## src/rtl/bidir_bus_ctrl_pkg.sv

```systemverilog
// Shared definitions for the bidirectional pad bus controller:
// FSM states, register offsets, STATUS bit positions.
package bidir_bus_ctrl_pkg;

    typedef enum logic [2:0] {
        ST_IDLE,
        ST_WR_SETUP,
        ST_WR_STB,
        ST_WR_HOLD,
        ST_TURN,
        ST_RD_STB,
        ST_RD_END
    } state_e;

    localparam logic [7:0] OFS_DATA = 8'd0;
    localparam logic [7:0] OFS_CTRL = 8'd1;

    localparam int CTRL_START_WR = 0;
    localparam int CTRL_START_RD = 1;

    localparam int STAT_BUSY    = 0;
    localparam int STAT_DONE    = 1;
    localparam int STAT_TIMEOUT = 2;

    // Saturating 8-bit increment for the ack wait counter.
    function automatic logic [7:0] sat_inc8(input logic [7:0] v);
        return (v == 8'hFF) ? v : v + 8'd1;
    endfunction

endpackage

```

## src/rtl/bidir_bus_ctrl_sync2.sv

```systemverilog
// Two-flop synchronizer for asynchronous pad/ack inputs.
// Parameterised width, synchronous active-high reset.
module bidir_bus_ctrl_sync2 #(
    parameter int W = 1
) (
    input  logic         clk,
    input  logic         reset,
    input  logic [W-1:0] d_i,
    output logic [W-1:0] q_o
);

    logic [W-1:0] meta_q;
    logic [W-1:0] sync_q;

    // Two back-to-back flops; only sync_q is used downstream.
    always_ff @(posedge clk) begin
        if (reset) begin
            meta_q <= '0;
            sync_q <= '0;
        end else begin
            meta_q <= d_i;
            sync_q <= meta_q;
        end
    end

    assign q_o = sync_q;

endmodule

```

## src/rtl/bidir_bus_ctrl.sv

```systemverilog
// PicoBlaze port-mapped controller for an IOBUF pad bus.
// Strobe/ack write and read cycles, turnaround and ack timeout.
module bidir_bus_ctrl #(
    parameter int unsigned DATA_W      = 8,
    parameter logic [7:0]  BASE_ADDR   = 8'h10,
    parameter int unsigned TURN_CYC    = 2,
    parameter int unsigned ACK_TIMEOUT = 255
) (
    input  logic              clk,
    input  logic              reset,
    input  logic [7:0]        port_id,
    input  logic              write_strobe,
    input  logic              read_strobe,
    input  logic [7:0]        out_port,
    output logic [7:0]        in_port,
    output logic [DATA_W-1:0] pad_i,
    output logic [DATA_W-1:0] pad_t,
    input  logic [DATA_W-1:0] pad_o,
    output logic              ext_stb,
    output logic              ext_rnw,
    input  logic              ext_ack
);

    import bidir_bus_ctrl_pkg::*;

    localparam logic [7:0] ADDR_DATA = BASE_ADDR + OFS_DATA;
    localparam logic [7:0] ADDR_CTRL = BASE_ADDR + OFS_CTRL;
    localparam logic [7:0] ACK_LIM   = 8'(ACK_TIMEOUT);
    localparam logic [7:0] TURN_LAST = 8'(TURN_CYC - 1);
    localparam logic [DATA_W-1:0] PAD_REL = {DATA_W{1'b1}};

    state_e            state_q;
    logic [DATA_W-1:0] wr_data_q;
    logic [DATA_W-1:0] rd_data_q;
    logic [DATA_W-1:0] pad_i_q;
    logic [DATA_W-1:0] pad_t_q;
    logic              ext_stb_q;
    logic              ext_rnw_q;
    logic              done_q;
    logic              timeout_q;
    logic [7:0]        ack_cnt_q;
    logic [7:0]        ack_cnt_d;
    logic [7:0]        turn_q;
    logic [7:0]        in_port_q;
    logic [7:0]        in_port_d;
    logic [7:0]        status;
    logic [7:0]        rd_ext;

    logic [DATA_W-1:0] pad_s;
    logic              ack_s;

    logic sel_data;
    logic sel_ctrl;
    logic start_wr;
    logic start_rd;
    logic clr_flags;
    logic ack_expired;
    logic busy;

    bidir_bus_ctrl_sync2 #(.W(DATA_W)) u_sync_pad (
        .clk   (clk),
        .reset (reset),
        .d_i   (pad_o),
        .q_o   (pad_s)
    );

    bidir_bus_ctrl_sync2 #(.W(1)) u_sync_ack (
        .clk   (clk),
        .reset (reset),
        .d_i   (ext_ack),
        .q_o   (ack_s)
    );

    assign sel_data  = (port_id == ADDR_DATA);
    assign sel_ctrl  = (port_id == ADDR_CTRL);
    assign start_wr  = write_strobe && sel_ctrl && out_port[CTRL_START_WR];
    assign start_rd  = write_strobe && sel_ctrl && out_port[CTRL_START_RD];
    assign clr_flags = read_strobe && sel_ctrl;
    assign busy      = (state_q != ST_IDLE);

    // The compare looks at the incremented count so the strobe
    // stays high for exactly ACK_TIMEOUT cycles on a silent device.
    assign ack_cnt_d   = sat_inc8(ack_cnt_q);
    assign ack_expired = (ack_cnt_d == ACK_LIM);

    // Read-back mux, registered below every cycle.
    always_comb begin
        status = 8'h00;
        status[STAT_BUSY]    = busy;
        status[STAT_DONE]    = done_q;
        status[STAT_TIMEOUT] = timeout_q;
        rd_ext = 8'h00;
        rd_ext[DATA_W-1:0] = rd_data_q;
        in_port_d = 8'h00;
        if (sel_data) begin
            in_port_d = rd_ext;
        end else if (sel_ctrl) begin
            in_port_d = status;
        end
    end

    // Register the read data presented to the processor.
    always_ff @(posedge clk) begin
        if (reset) begin
            in_port_q <= 8'h00;
        end else begin
            in_port_q <= in_port_d;
        end
    end

    // Bus cycle FSM with registered pad and strobe outputs.
    always_ff @(posedge clk) begin
        if (reset) begin
            state_q   <= ST_IDLE;
            wr_data_q <= '0;
            rd_data_q <= '0;
            pad_i_q   <= '0;
            pad_t_q   <= PAD_REL;
            ext_stb_q <= 1'b0;
            ext_rnw_q <= 1'b1;
            done_q    <= 1'b0;
            timeout_q <= 1'b0;
            ack_cnt_q <= 8'h00;
            turn_q    <= 8'h00;
        end else begin
            if (write_strobe && sel_data) begin
                wr_data_q <= out_port[DATA_W-1:0];
            end
            if (clr_flags) begin
                done_q    <= 1'b0;
                timeout_q <= 1'b0;
            end
            unique case (state_q)
                ST_IDLE: begin
                    if (start_wr) begin
                        state_q   <= ST_WR_SETUP;
                        pad_t_q   <= '0;
                        pad_i_q   <= wr_data_q;
                        ext_rnw_q <= 1'b0;
                        done_q    <= 1'b0;
                        timeout_q <= 1'b0;
                    end else if (start_rd) begin
                        state_q   <= ST_RD_STB;
                        ext_stb_q <= 1'b1;
                        ack_cnt_q <= 8'h00;
                        done_q    <= 1'b0;
                        timeout_q <= 1'b0;
                    end
                end
                ST_WR_SETUP: begin
                    state_q   <= ST_WR_STB;
                    ext_stb_q <= 1'b1;
                    ack_cnt_q <= 8'h00;
                end
                ST_WR_STB: begin
                    if (ack_s) begin
                        state_q   <= ST_WR_HOLD;
                        ext_stb_q <= 1'b0;
                    end else if (ack_expired) begin
                        state_q   <= ST_TURN;
                        timeout_q <= 1'b1;
                        ext_stb_q <= 1'b0;
                        pad_t_q   <= PAD_REL;
                        pad_i_q   <= '0;
                        ext_rnw_q <= 1'b1;
                        turn_q    <= 8'h00;
                    end else begin
                        ack_cnt_q <= ack_cnt_d;
                    end
                end
                ST_WR_HOLD: begin
                    state_q   <= ST_TURN;
                    pad_t_q   <= PAD_REL;
                    pad_i_q   <= '0;
                    ext_rnw_q <= 1'b1;
                    turn_q    <= 8'h00;
                end
                ST_TURN: begin
                    if (turn_q == TURN_LAST) begin
                        state_q <= ST_IDLE;
                        if (!timeout_q) begin
                            done_q <= 1'b1;
                        end
                    end else begin
                        turn_q <= turn_q + 8'd1;
                    end
                end
                ST_RD_STB: begin
                    if (ack_s) begin
                        state_q   <= ST_RD_END;
                        rd_data_q <= pad_s;
                        ext_stb_q <= 1'b0;
                    end else if (ack_expired) begin
                        state_q   <= ST_IDLE;
                        timeout_q <= 1'b1;
                        ext_stb_q <= 1'b0;
                    end else begin
                        ack_cnt_q <= ack_cnt_d;
                    end
                end
                ST_RD_END: begin
                    state_q <= ST_IDLE;
                    done_q  <= 1'b1;
                end
                default: begin
                    state_q   <= ST_IDLE;
                    pad_t_q   <= PAD_REL;
                    pad_i_q   <= '0;
                    ext_stb_q <= 1'b0;
                    ext_rnw_q <= 1'b1;
                end
            endcase
        end
    end

    assign in_port = in_port_q;
    assign pad_i   = pad_i_q;
    assign pad_t   = pad_t_q;
    assign ext_stb = ext_stb_q;
    assign ext_rnw = ext_rnw_q;

endmodule

```

## config.mk

```make
export PLATFORM = ihp-sg13g2
export DESIGN_NAME = bidir_bus_ctrl
export DESIGN_NICKNAME = d
export VERILOG_FILES = /design/src/rtl/bidir_bus_ctrl_pkg.sv /design/src/rtl/bidir_bus_ctrl_sync2.sv /design/src/rtl/bidir_bus_ctrl.sv
export SDC_FILE = /design/constraint.sdc
export NUM_CORES = 1
export LEC_CHECK = 0
export ABC_AREA = 0
export BUFFER_PORTS_ARGS = -buffer_cell sg13g2_buf_2
export CAP_MARGIN = 10
export CORE_MARGIN = 20
export CORE_UTILIZATION = 43
export CTS_BUF_LIST = sg13g2_buf_4
export DETAILED_ROUTE_END_ITERATION = 8
export PLACE_DENSITY = 0.68
export SYNTH_ARGS = -nofsm -noshare
export SYNTH_HDL_FRONTEND = slang
export SYNTH_SLANG_ARGS = --single-unit
```

## constraint.sdc

```tcl
create_clock -name clk -period 1.7 [get_ports clk]
set_clock_uncertainty 0.05 [all_clocks]
set_input_delay 0.255 -clock clk [delete_from_list [all_inputs] [get_ports clk]]
set_output_delay 0.255 -clock clk [all_outputs]
set_load 0.02 [all_outputs]
```

==> flow_metrics.env, run 1 <==
export IMPL_status="finished with violations"
export IMPL_violations="max-fanout violations"
export IMPL_grt_max_degree=17
export IMPL_netlist_instances=351
export IMPL_regToRegSetupSlack_ns=0.25
export IMPL_grt_use_total_pct=5.55
export IMPL_slew_viol_final=0
export IMPL_design_area_mm2=0.00751
export IMPL_grt_pass1_vias=2757
export IMPL_layout_nets=521
export IMPL_startpoint_type="register"
export IMPL_grt_overflow=0
export IMPL_finalSetupTns_ns=0
export IMPL_routed_wl_um=10100
export IMPL_hold_buffers=0
export IMPL_ys_dominant_reg_cell="dfrbpq_1"
export IMPL_cts_tree="built"
export IMPL_place_gp_congestion=0.560
export IMPL_drv_cap=0
export IMPL_crit_fanout=8
export IMPL_end_kind="register"
export IMPL_critPathKind="register to register"
export IMPL_synth_largest_area_cell="dfrbpq_1"
export IMPL_clock_path_buffers=2
export IMPL_routed_via_density=5.38
export IMPL_synth_ff_latch_count=73
export IMPL_power_density_mw_per_mm2=484
export IMPL_cts_sinks=73
export IMPL_io_buffer_count=54
export IMPL_cp_required_ns=1.80
export IMPL_rr_worst_depth=5
export IMPL_die_area_mm2=0.0259
export IMPL_drv_fanout=1
export IMPL_relSlewSlack_pct=80.5
export IMPL_hold_slack_ns=0.0725
export IMPL_rsz0062_at_grt="false"
export IMPL_coreArea_mm2=0.0141
export IMPL_h_tree_depth=4
export IMPL_die_w_um=161
export IMPL_p_leak_uw=0.442
export IMPL_tightestPinTransition_ns=0.490
export IMPL_place_ws_ns=0.210
export IMPL_hold_violations=0
export IMPL_cp_arrival_ns=1.55
export IMPL_clkTransAtPathRegs_ns=0.04
export IMPL_placed_cell_area_mm2=0.00722
export IMPL_io_pins=55
export IMPL_rows=31
export IMPL_first_iter_violations=157
export IMPL_drtAntennaViolNets=0
export IMPL_min_from="pad_o[0]"
export IMPL_synth_cell_types=34
export IMPL_max_freq_mhz=690
export IMPL_via_count=2675
export IMPL_grt_first_pass_wirelength_um=16400
export IMPL_r2r_end="ack_cnt_q[6]"
export IMPL_antenna_found_initial=0
export IMPL_ir_drop_uv=10200
export IMPL_syn_avg_cell_area_um2=17.9
export IMPL_yosysSeqAreaShare_pct=56.9
export IMPL_numCtsBuffers=17
export IMPL_worstHoldPathCells=2
export IMPL_clkLatencyLatePin_ns=0.28
export IMPL_min_to="u_sync_pad.meta_q[0]"
export IMPL_cts_setup_buffers=0
export IMPL_period_needed_ns=1.45
export IMPL_syn_cell_area_mm2=0.00629
export IMPL_syn_to_final_growth_pct=19.5
export IMPL_post_cts_resized=0
export IMPL_wl_per_cell_um=20.3
export IMPL_synth_top_area_share_pct=56.9
export IMPL_antenna_cells=0
export IMPL_chipHeight_um=161
export IMPL_min_period_over_period_pct=85.3
export IMPL_drc_errors=0
export IMPL_start_util_pct=44.5
export IMPL_r2r_start="state_q[0]"
export IMPL_drt_pass1_iterations=4
export IMPL_yosys_top_cells_area="dfrbpq_1 (57%), and2_1 (3.8%), nor2b_1 (3.8%)"
export IMPL_worst_slack_ns=0.250
export IMPL_drive_gt1_share_pct=16.1
export IMPL_dpl_hpwl_um=7740
export IMPL_ys_warn_count=1
export IMPL_min_path_type="input pin to register"
export IMPL_tapCellCount=0
export IMPL_setup_viol=0
export IMPL_cts_root_buf="buf_4"
-- placed cells by master, fill, tap and decap left out, drive strengths merged, types with 16 or more instances in the layout --
cell type	n
nand3	16
a21oi	25
nand2	23
and2	26
inv	23
nor2b	27
buf	92
nor2	20
tiehi	73
dfrbpq	73
-- per-stage QoR --
step	total power (uW)	std cells	util (%)
final	3640	497	53.2
after global routing	3790	497	53.2
after detailed placement	2890	473	51.2
after floorplan	2810	423	-
after global placement	2890	473	51.2
after CTS	3660	497	53.2
-- metal layers --
layer | up-vias | GRT usage, % | wire length, um
Metal5 | - | 0 | 0
Metal4 | 0 | 0.193 | 224
Metal3 | 48 | 8.67 | 4530
Metal2 | 1145 | 14.0 | 5340
Metal1 | 1482 | - | -
-- cells in the mapped netlist, types with 2 or more instances --
| cell type | n |
|---|---|
| a22oi_1 | 7 |
| buf_1 | 17 |
| mux2_1 | 8 |
| nor4_1 | 6 |
| a21oi_1 | 25 |
| nand2b_1 | 11 |
| nand3_1 | 16 |
| nand4_1 | 6 |
| nor2_1 | 20 |
| o21ai_1 | 14 |
| a21o_1 | 14 |
| nor2b_1 | 26 |
| nand3b_1 | 2 |
| inv_1 | 16 |
| a221oi_1 | 12 |
| or4_1 | 3 |
| buf_2 | 4 |
| buf_4 | 3 |
| dfrbpq_1 | 73 |
| and3_1 | 2 |
| or2_1 | 3 |
| nor3_2 | 4 |
| nand2_2 | 2 |
| nor3_1 | 2 |
| and2_1 | 26 |
| nand2_1 | 21 |
-- registers in the layout, summed over array words and instances (netlist names), 3 cells and up --
signal and flops:
turn_q 8, in_port 8, ack_cnt_q 8, wr_data_q 8, state_q 3, u_sync_pad.meta_q 8, pad_i 8, rd_data_q 8
u_sync_pad.q_o 8
-- where the power goes --
group / switching (uW) / total [uW] / internal (uW)
clock: 389 / 766 / 376
combinational: 280 / 438 / 159
sequential: 36.9 / 2430 / 2400
-- logic make-up (layout without fill, tap and decap cells) --
logic type,count (synthesis),in the layout,synth area share (%)
compound gates,72,72,12.4
other cells,1,73,0.115
xor+xnor,2,2,0.462
flops,73,73,56.9
buf+inv,41,115,4.99
mux,8,8,2.31
simple gates,154,154,22.8
-- cell type report --
class / count / area, um2
fillers: 799 / 6610
flip-flops and latches: 73 / 3580
multi-input cells: 236 / 2390
repair buffers: 75 / 642
tie cells: 73 / 530
clock buffers: 17 / 247
inverters: 16 / 87.1
clock inverters: 7 / 38.1
-- worst max-delay path, cell delays in order, from the launching register on --
cell and delay [ns]:
dfrbpq_1 0.27, nor2b_2 0.19, a22oi_1 0.23, o21ai_1 0.30, nand4_1 0.16, a22oi_1 0.12
-- worst max-delay path by stage --
stage              endpoint  cells past startpoint  slack, ns          from
6_report       ack_cnt_q[6]                      5       0.25    state_q[0]
5_1_grt        ack_cnt_q[6]                      5       0.09    state_q[0]
4_1_cts            pad_i[5]                      5       0.27  ack_cnt_q[4]
3_5_place_dp       pad_i[5]                      7       0.21    port_id[5]
3_3_place_gp   ack_cnt_q[1]                      7       0.26    port_id[5]
2_1_floorplan  ack_cnt_q[4]                      6       0.47    port_id[5]
Note: power is estimated with default switching activity, not from simulation.
==> inputs of run 2 (changes only) <==
--- a/config.mk
+++ b/config.mk
@@ -5,7 +5,7 @@
 export SDC_FILE = /design/constraint.sdc
 export NUM_CORES = 1
 export LEC_CHECK = 0
-export ABC_AREA = 0
+export ABC_AREA = 1
 export BUFFER_PORTS_ARGS = -buffer_cell sg13g2_buf_2
 export CAP_MARGIN = 10
 export CORE_MARGIN = 20
==> flow_metrics.env, run 2 <==
export IMPL_crit_fanout=8
export IMPL_synth_cell_types=26
export IMPL_die_w_um=162
export IMPL_max_freq_mhz=619
export IMPL_routed_wl_um=10400
export IMPL_layout_nets=613
export IMPL_min_period_over_period_pct=95.1
export IMPL_yosysSeqAreaShare_pct=56.1
export IMPL_grt_overflow=0
export IMPL_routed_via_density=4.90
export IMPL_place_gp_congestion=0.522
export IMPL_numCtsBuffers=17
export IMPL_clkTransAtPathRegs_ns=0.04
export IMPL_antenna_cells=0
export IMPL_start_util_pct=44.8
export IMPL_drtAntennaViolNets=0
export IMPL_drv_fanout=1
export IMPL_drive_gt1_share_pct=18.0
export IMPL_mostFrequentLayoutCell="tiehi"
export IMPL_via_count=2889
export IMPL_stdcell_count=589
export IMPL_grt_use_total_pct=5.56
export IMPL_n_fill_cell=803
export IMPL_dpl_hpwl_um=8070
export IMPL_syn_avg_cell_area_um2=15.4
export IMPL_coreArea_mm2=0.0142
export IMPL_rows=31
export IMPL_min_path_type="input pin to register"
export IMPL_syn_to_final_growth_pct=23.7
export IMPL_die_area_mm2=0.0262
export IMPL_hold_violations=0
export IMPL_ir_drop_uv=13500
export IMPL_grt_pass1_vias=2897
export IMPL_rsz0062_at_grt="true"
export IMPL_relSlewSlack_pct=87.4
export IMPL_chipHeight_um=162
export IMPL_tapCellCount=0
export IMPL_status="finished with violations"
export IMPL_violations="max-fanout violations"
export IMPL_cts_tree="built"
export IMPL_cts_root_buf="buf_4"
export IMPL_synth_top_area_share_pct=56.1
export IMPL_clock_path_buffers=2
export IMPL_cp_arrival_ns=1.72
export IMPL_drt_pass1_iterations=4
export IMPL_wl_per_cell_um=17.6
export IMPL_io_pins=55
export IMPL_io_buffer_count=54
export IMPL_synth_largest_area_cell="dfrbpq_1"
export IMPL_cp_required_ns=1.81
export IMPL_netlist_instances=415
export IMPL_drc_errors=0
export IMPL_slew_viol_final=0
export IMPL_setup_viol=0
export IMPL_hold_slack_ns=0.0735
export IMPL_yosys_top_cells_area="dfrbpq_1 (56%), nand2_1 (6.5%), nor2_1 (6.2%)"
export IMPL_synth_ff_latch_count=73
export IMPL_drv_cap=0
export IMPL_period_needed_ns=1.62
export IMPL_ys_dominant_reg_cell="dfrbpq_1"
export IMPL_tightestPinTransition_ns=0.317
export IMPL_place_inst=552
export IMPL_startpoint_type="register"
export IMPL_hold_buffers=0
export IMPL_critPathKind="register to register"
export IMPL_h_tree_depth=4
export IMPL_clkLatencyLatePin_ns=0.28
export IMPL_p_leak_uw=0.427
export IMPL_antenna_found_initial=0
export IMPL_grt_max_degree=17
export IMPL_final_cell_mix="tiehi (73), dfrbpq_1 (70), buf_2 (56)"
export IMPL_power_density_mw_per_mm2=638
export IMPL_synthTopCellsByCount="dfrbpq_1 (73), nand2_1 (57), nor2_1 (54), inv_1 (44), a21oi_1 (43)"
export IMPL_ys_warn_count=1
export IMPL_end_kind="register"
export IMPL_first_iter_violations=142
export IMPL_grt_first_pass_wirelength_um=16900
export IMPL_syn_cell_area_mm2=0.00637
export IMPL_synth_most_common_cell="dfrbpq_1"
export IMPL_cts_sinks=73
==> run 2: changes by cell type after synthesis, moves of 12 or more <==
cell      change
a21o_1       -14
a21oi_1      +18
a221oi_1     -12
and2_1       -23
inv_1        +28
nand2_1      +36
nand3_1      +12
nor2_1       +34
o21ai_1      +16
==> run 2: layout make-up <==
class | instances | area (um2) | share of cell area, %
Clock buffer | 17 | 247 | 3.13
Clock inverter | 7 | 38.1 | 0.483
Inverter | 48 | 269 | 3.41
Multi-Input combinational cell | 273 | 2390 | 30.3
Sequential cell | 73 | 3580 | 45.4
Tie cell | 73 | 530 | 6.72
Timing Repair Buffer | 98 | 829 | 10.5
==> run 2: through the flow <==
stage               setup slack, ns  total power (uW)  utilization (%)  setup TNS (ns)  area, um2
CTS                          0.0721              4980             54.3               0       7730
floorplan                     0.240              3790                -               0       6890
global placement              0.144              4170             52.3               0       7450
finish                       0.0838              5030             55.4               0       7880
global route                -0.0953              5330             55.4          -0.911       7880
detailed placement           0.0852              4190             52.3               0       7450
==> run 2: kinds of logic after synthesis <==
family	synth area share, %
AO/OA/AOI/OAI	10.6
AND/OR/NAND/NOR	25.8
flip-flops	56.1
XOR/XNOR	0.683
buffers and inverters	6.75
other	0.114
==> run 2: critical path: stages (launching register included) <==
cell and delay [ns]:
dfrbpq_2 0.22, nand2_2 0.07, nor3_2 0.09, nand3_1 0.14, nor3_2 0.22, a21oi_2 0.07, nor2_2 0.07, nand3_1 0.14
nand2_2 0.12, nand2_2 0.09, buf_1 0.09, nand2b_1 0.04, nand2_1 0.04, nor2_1 0.05
==> run 2: final timing paths <==
path	from	endpoint	slack, ns	cells after the start
setup reg to reg	ack_cnt_q[1]	pad_i[6]	0.08	13
hold / removal	pad_o[3]	u_sync_pad.meta_q[3]	0.07	2
setup / recovery	ack_cnt_q[1]	pad_i[6]	0.08	13
hold reg to reg	u_sync_pad.meta_q[4]	u_sync_pad.q_o[4]	0.21	1
==> run 2: per-layer routing <==
layer	wire [um]	part of all wire, %	track usage [%]	up-vias
Metal1	-	-	-	1646
Metal2	5800	56	14.1	1199
Metal3	4380	42	8.75	44
Metal4	203	2.0	0	0
Metal5	0	0	0	-
==> run 2: what timing repair did <==
| action | 4_1_cts | 5_1_grt |
|---|---|---|
| setup endpoints to repair | 0 | 24 |
| setup buffers | 0 | 13 |
| resized for setup | 0 | 11 |
==> run 2: where the power goes <==
| part | switching, uW | total (uW) | internal (uW) |
|---|---|---|---|
| Combinational | 943 | 1510 | 568 |
| Sequential | 101 | 2750 | 2640 |
| Clock | 400 | 776 | 376 |
==> inputs of run 3 (changes only) <==
--- a/config.mk
+++ b/config.mk
@@ -6,13 +6,13 @@
 export NUM_CORES = 1
 export LEC_CHECK = 0
 export ABC_AREA = 1
-export BUFFER_PORTS_ARGS = -buffer_cell sg13g2_buf_2
 export CAP_MARGIN = 10
 export CORE_MARGIN = 20
 export CORE_UTILIZATION = 43
 export CTS_BUF_LIST = sg13g2_buf_4
 export DETAILED_ROUTE_END_ITERATION = 8
-export PLACE_DENSITY = 0.68
+export DONT_BUFFER_PORTS = 1
+export PLACE_DENSITY = 0.64
 export SYNTH_ARGS = -nofsm -noshare
 export SYNTH_HDL_FRONTEND = slang
 export SYNTH_SLANG_ARGS = --single-unit
==> constraint.sdc (replaced) <==
create_clock -name clk -period 1.76 [get_ports clk]
set_clock_uncertainty 0.05 [all_clocks]
set_input_delay 0.264 -clock clk [delete_from_list [all_inputs] [get_ports clk]]
set_output_delay 0.264 -clock clk [all_outputs]
set_load 0.02 [all_outputs]
==> flow_metrics.env, run 3 (synthesis gave the netlist of run 2 again) <==
export IMPL_clock_path_buffers=2
export IMPL_power_uw=4630
export IMPL_clkLatencyLatePin_ns=0.28
export IMPL_h_tree_depth=4
export IMPL_drc_errors=0
export IMPL_clkTransAtPathRegs_ns=0.04
export IMPL_status="finished with violations"
export IMPL_crit_fanout=7
export IMPL_max_freq_mhz=639
export IMPL_final_cell_mix="dfrbpq_1 (73), tiehi (73), nand2_1 (57)"
export IMPL_combinationalPowerShare_pct=25.5
export IMPL_slew_viol_final=0
export IMPL_antenna_cells=0
export IMPL_grt_use_total_pct=5.26
export IMPL_power_share_switching_pct=28.1
export IMPL_drtAntennaViolNets=0
export IMPL_drive_gt1_share_pct=7.87
export IMPL_numCtsBuffers=17
export IMPL_syn_to_final_growth_pct=16.7
export IMPL_path_cells="nand2_2 > nor3_2 > nand3_1 > nor3_2 > a21oi_1 > nor2_2 > nand3_1 > nand2_2 > buf_2 > nand3_1 > nand2_1 > nor2_2"
export IMPL_cts_sinks=73
export IMPL_start_util_pct=44.8
export IMPL_crit_slowest_cell="dfrbpq_1"
export IMPL_chipHeight_um=162
export IMPL_seq_power_share_pct=58.5
export IMPL_cp_depth=12
export IMPL_drv_fanout=1
export IMPL_end_kind="register"
export IMPL_startpoint_type="register"
export IMPL_setup_viol=0
export IMPL_clockPowerShare_pct=16.0
export IMPL_die_w_um=162
export IMPL_path_buf_inv=1
export IMPL_io_buffer_count=0
export IMPL_cp_arrival_ns=1.68
export IMPL_min_period_over_period_pct=88.9
export IMPL_n_fill_cell=847
export IMPL_coreArea_mm2=0.0142
export IMPL_crit_top_cell="nand3_1"
export IMPL_wl_per_cell_um=18.4
export IMPL_rsz0062_at_grt="false"
export IMPL_layout_nets=558
export IMPL_routed_via_density=4.87
export IMPL_drt_pass1_iterations=4
export IMPL_rows=31
export IMPL_finalSetupTns_ns=0
export IMPL_antenna_found_initial=0
export IMPL_p_int_uw=3320
export IMPL_die_area_mm2=0.0262
export IMPL_via_count=2601
export IMPL_min_path_type="input pin to register"
export IMPL_tightestPinTransition_ns=0.350
export IMPL_place_gp_congestion=0.493
export IMPL_cp_required_ns=1.88
export IMPL_max_stage_delay_ns=0.23
export IMPL_rr_worst_depth=12
export IMPL_critPathKind="register to register"
export IMPL_drv_cap=0
export IMPL_cts_root_buf="buf_4"
export IMPL_grt_overflow=0
export IMPL_crit_family="simple AND/OR/NAND/NOR gates"
export IMPL_switchingPower_uw=1300
export IMPL_hold_violations=0
export IMPL_worstHoldPathCells=2
export IMPL_tapCellCount=0
export IMPL_grt_max_degree=33
export IMPL_grt_first_pass_wirelength_um=15600
export IMPL_period_needed_ns=1.56
export IMPL_ir_drop_uv=9870
export IMPL_violations="max-fanout violations"
export IMPL_p_leak_uw=0.444
export IMPL_grt_pass1_vias=2668
export IMPL_power_density_mw_per_mm2=622
export IMPL_routed_wl_um=9820
export IMPL_relSlewSlack_pct=86.1
export IMPL_io_pins=55
export IMPL_dpl_hpwl_um=7240
export IMPL_first_iter_violations=72
export IMPL_cts_tree="built"
==> run 3: through the flow <==
stage               std cells  hold slack (ns)  setup slack, ns  util [%]  instance area, um2
floorplan                 487            0.196            0.300         -                6890
global placement          488            0.196            0.241      48.4                6890
detailed placement        488            0.197            0.171      48.4                6890
CTS                       514          0.00221            0.145      50.6                7210
global route              534           0.0140          0.00588      52.2                7430
finish                    534           0.0401            0.195      52.2                7430
==> run 3: repair_timing <==
item                                    4_1_cts  5_1_grt
gates resized for setup                       0        0
setup buffers                                 0        6
hold buffers                                  2        9
hold endpoints to repair                     32        9
endpoints found under the setup margin        0        8
==> run 3: area by class of cell <==
type | instances | area [um2] | share of cell area, %
Clock buffer | 17 | 247 | 3.32
Clock inverter | 7 | 38.1 | 0.513
Inverter | 48 | 269 | 3.61
Multi-Input combinational cell | 273 | 2360 | 31.7
Sequential cell | 73 | 3580 | 48.1
Tie cell | 73 | 530 | 7.13
Timing Repair Buffer | 43 | 415 | 5.59
==> run 3: final timing paths <==
check	start	end	slack (ns)
setup / recovery	ack_cnt_q[1]	pad_i[1]	0.20
hold / removal	port_id[0]	in_port[1]	0.04
setup reg to reg	ack_cnt_q[1]	pad_i[1]	0.20
hold reg to reg	u_sync_pad.meta_q[7]	u_sync_pad.q_o[7]	0.20
==> run 3: per-layer routing <==
metal	GRT usage, %	vias up	wire length, um
Metal5	0	-	0
Metal3	8.44	8	4350
Metal4	0.0175	0	57
Metal2	13.1	1064	5420
Metal1	-	1529	-
==> run 3: power groups by stage <==
stage	clock network, uW	logic [uW]	registers [uW]
floorplan	0	952	2710
global placement	0	1130	2740
detailed placement	0	1150	2740
CTS	769	1160	2710
global route	832	1360	2730
finish	740	1180	2710
==> run 3: worst reg2reg max path, stage delays in order (launching register included) <==
cell and delay, ns:
dfrbpq_1 0.23, nand2_2 0.09, nor3_2 0.09, nand3_1 0.13
nor3_2 0.19, a21oi_1 0.09, nor2_2 0.07, nand3_1 0.11
nand2_2 0.10, buf_2 0.12, nand3_1 0.09, nand2_1 0.06
nor2_2 0.03
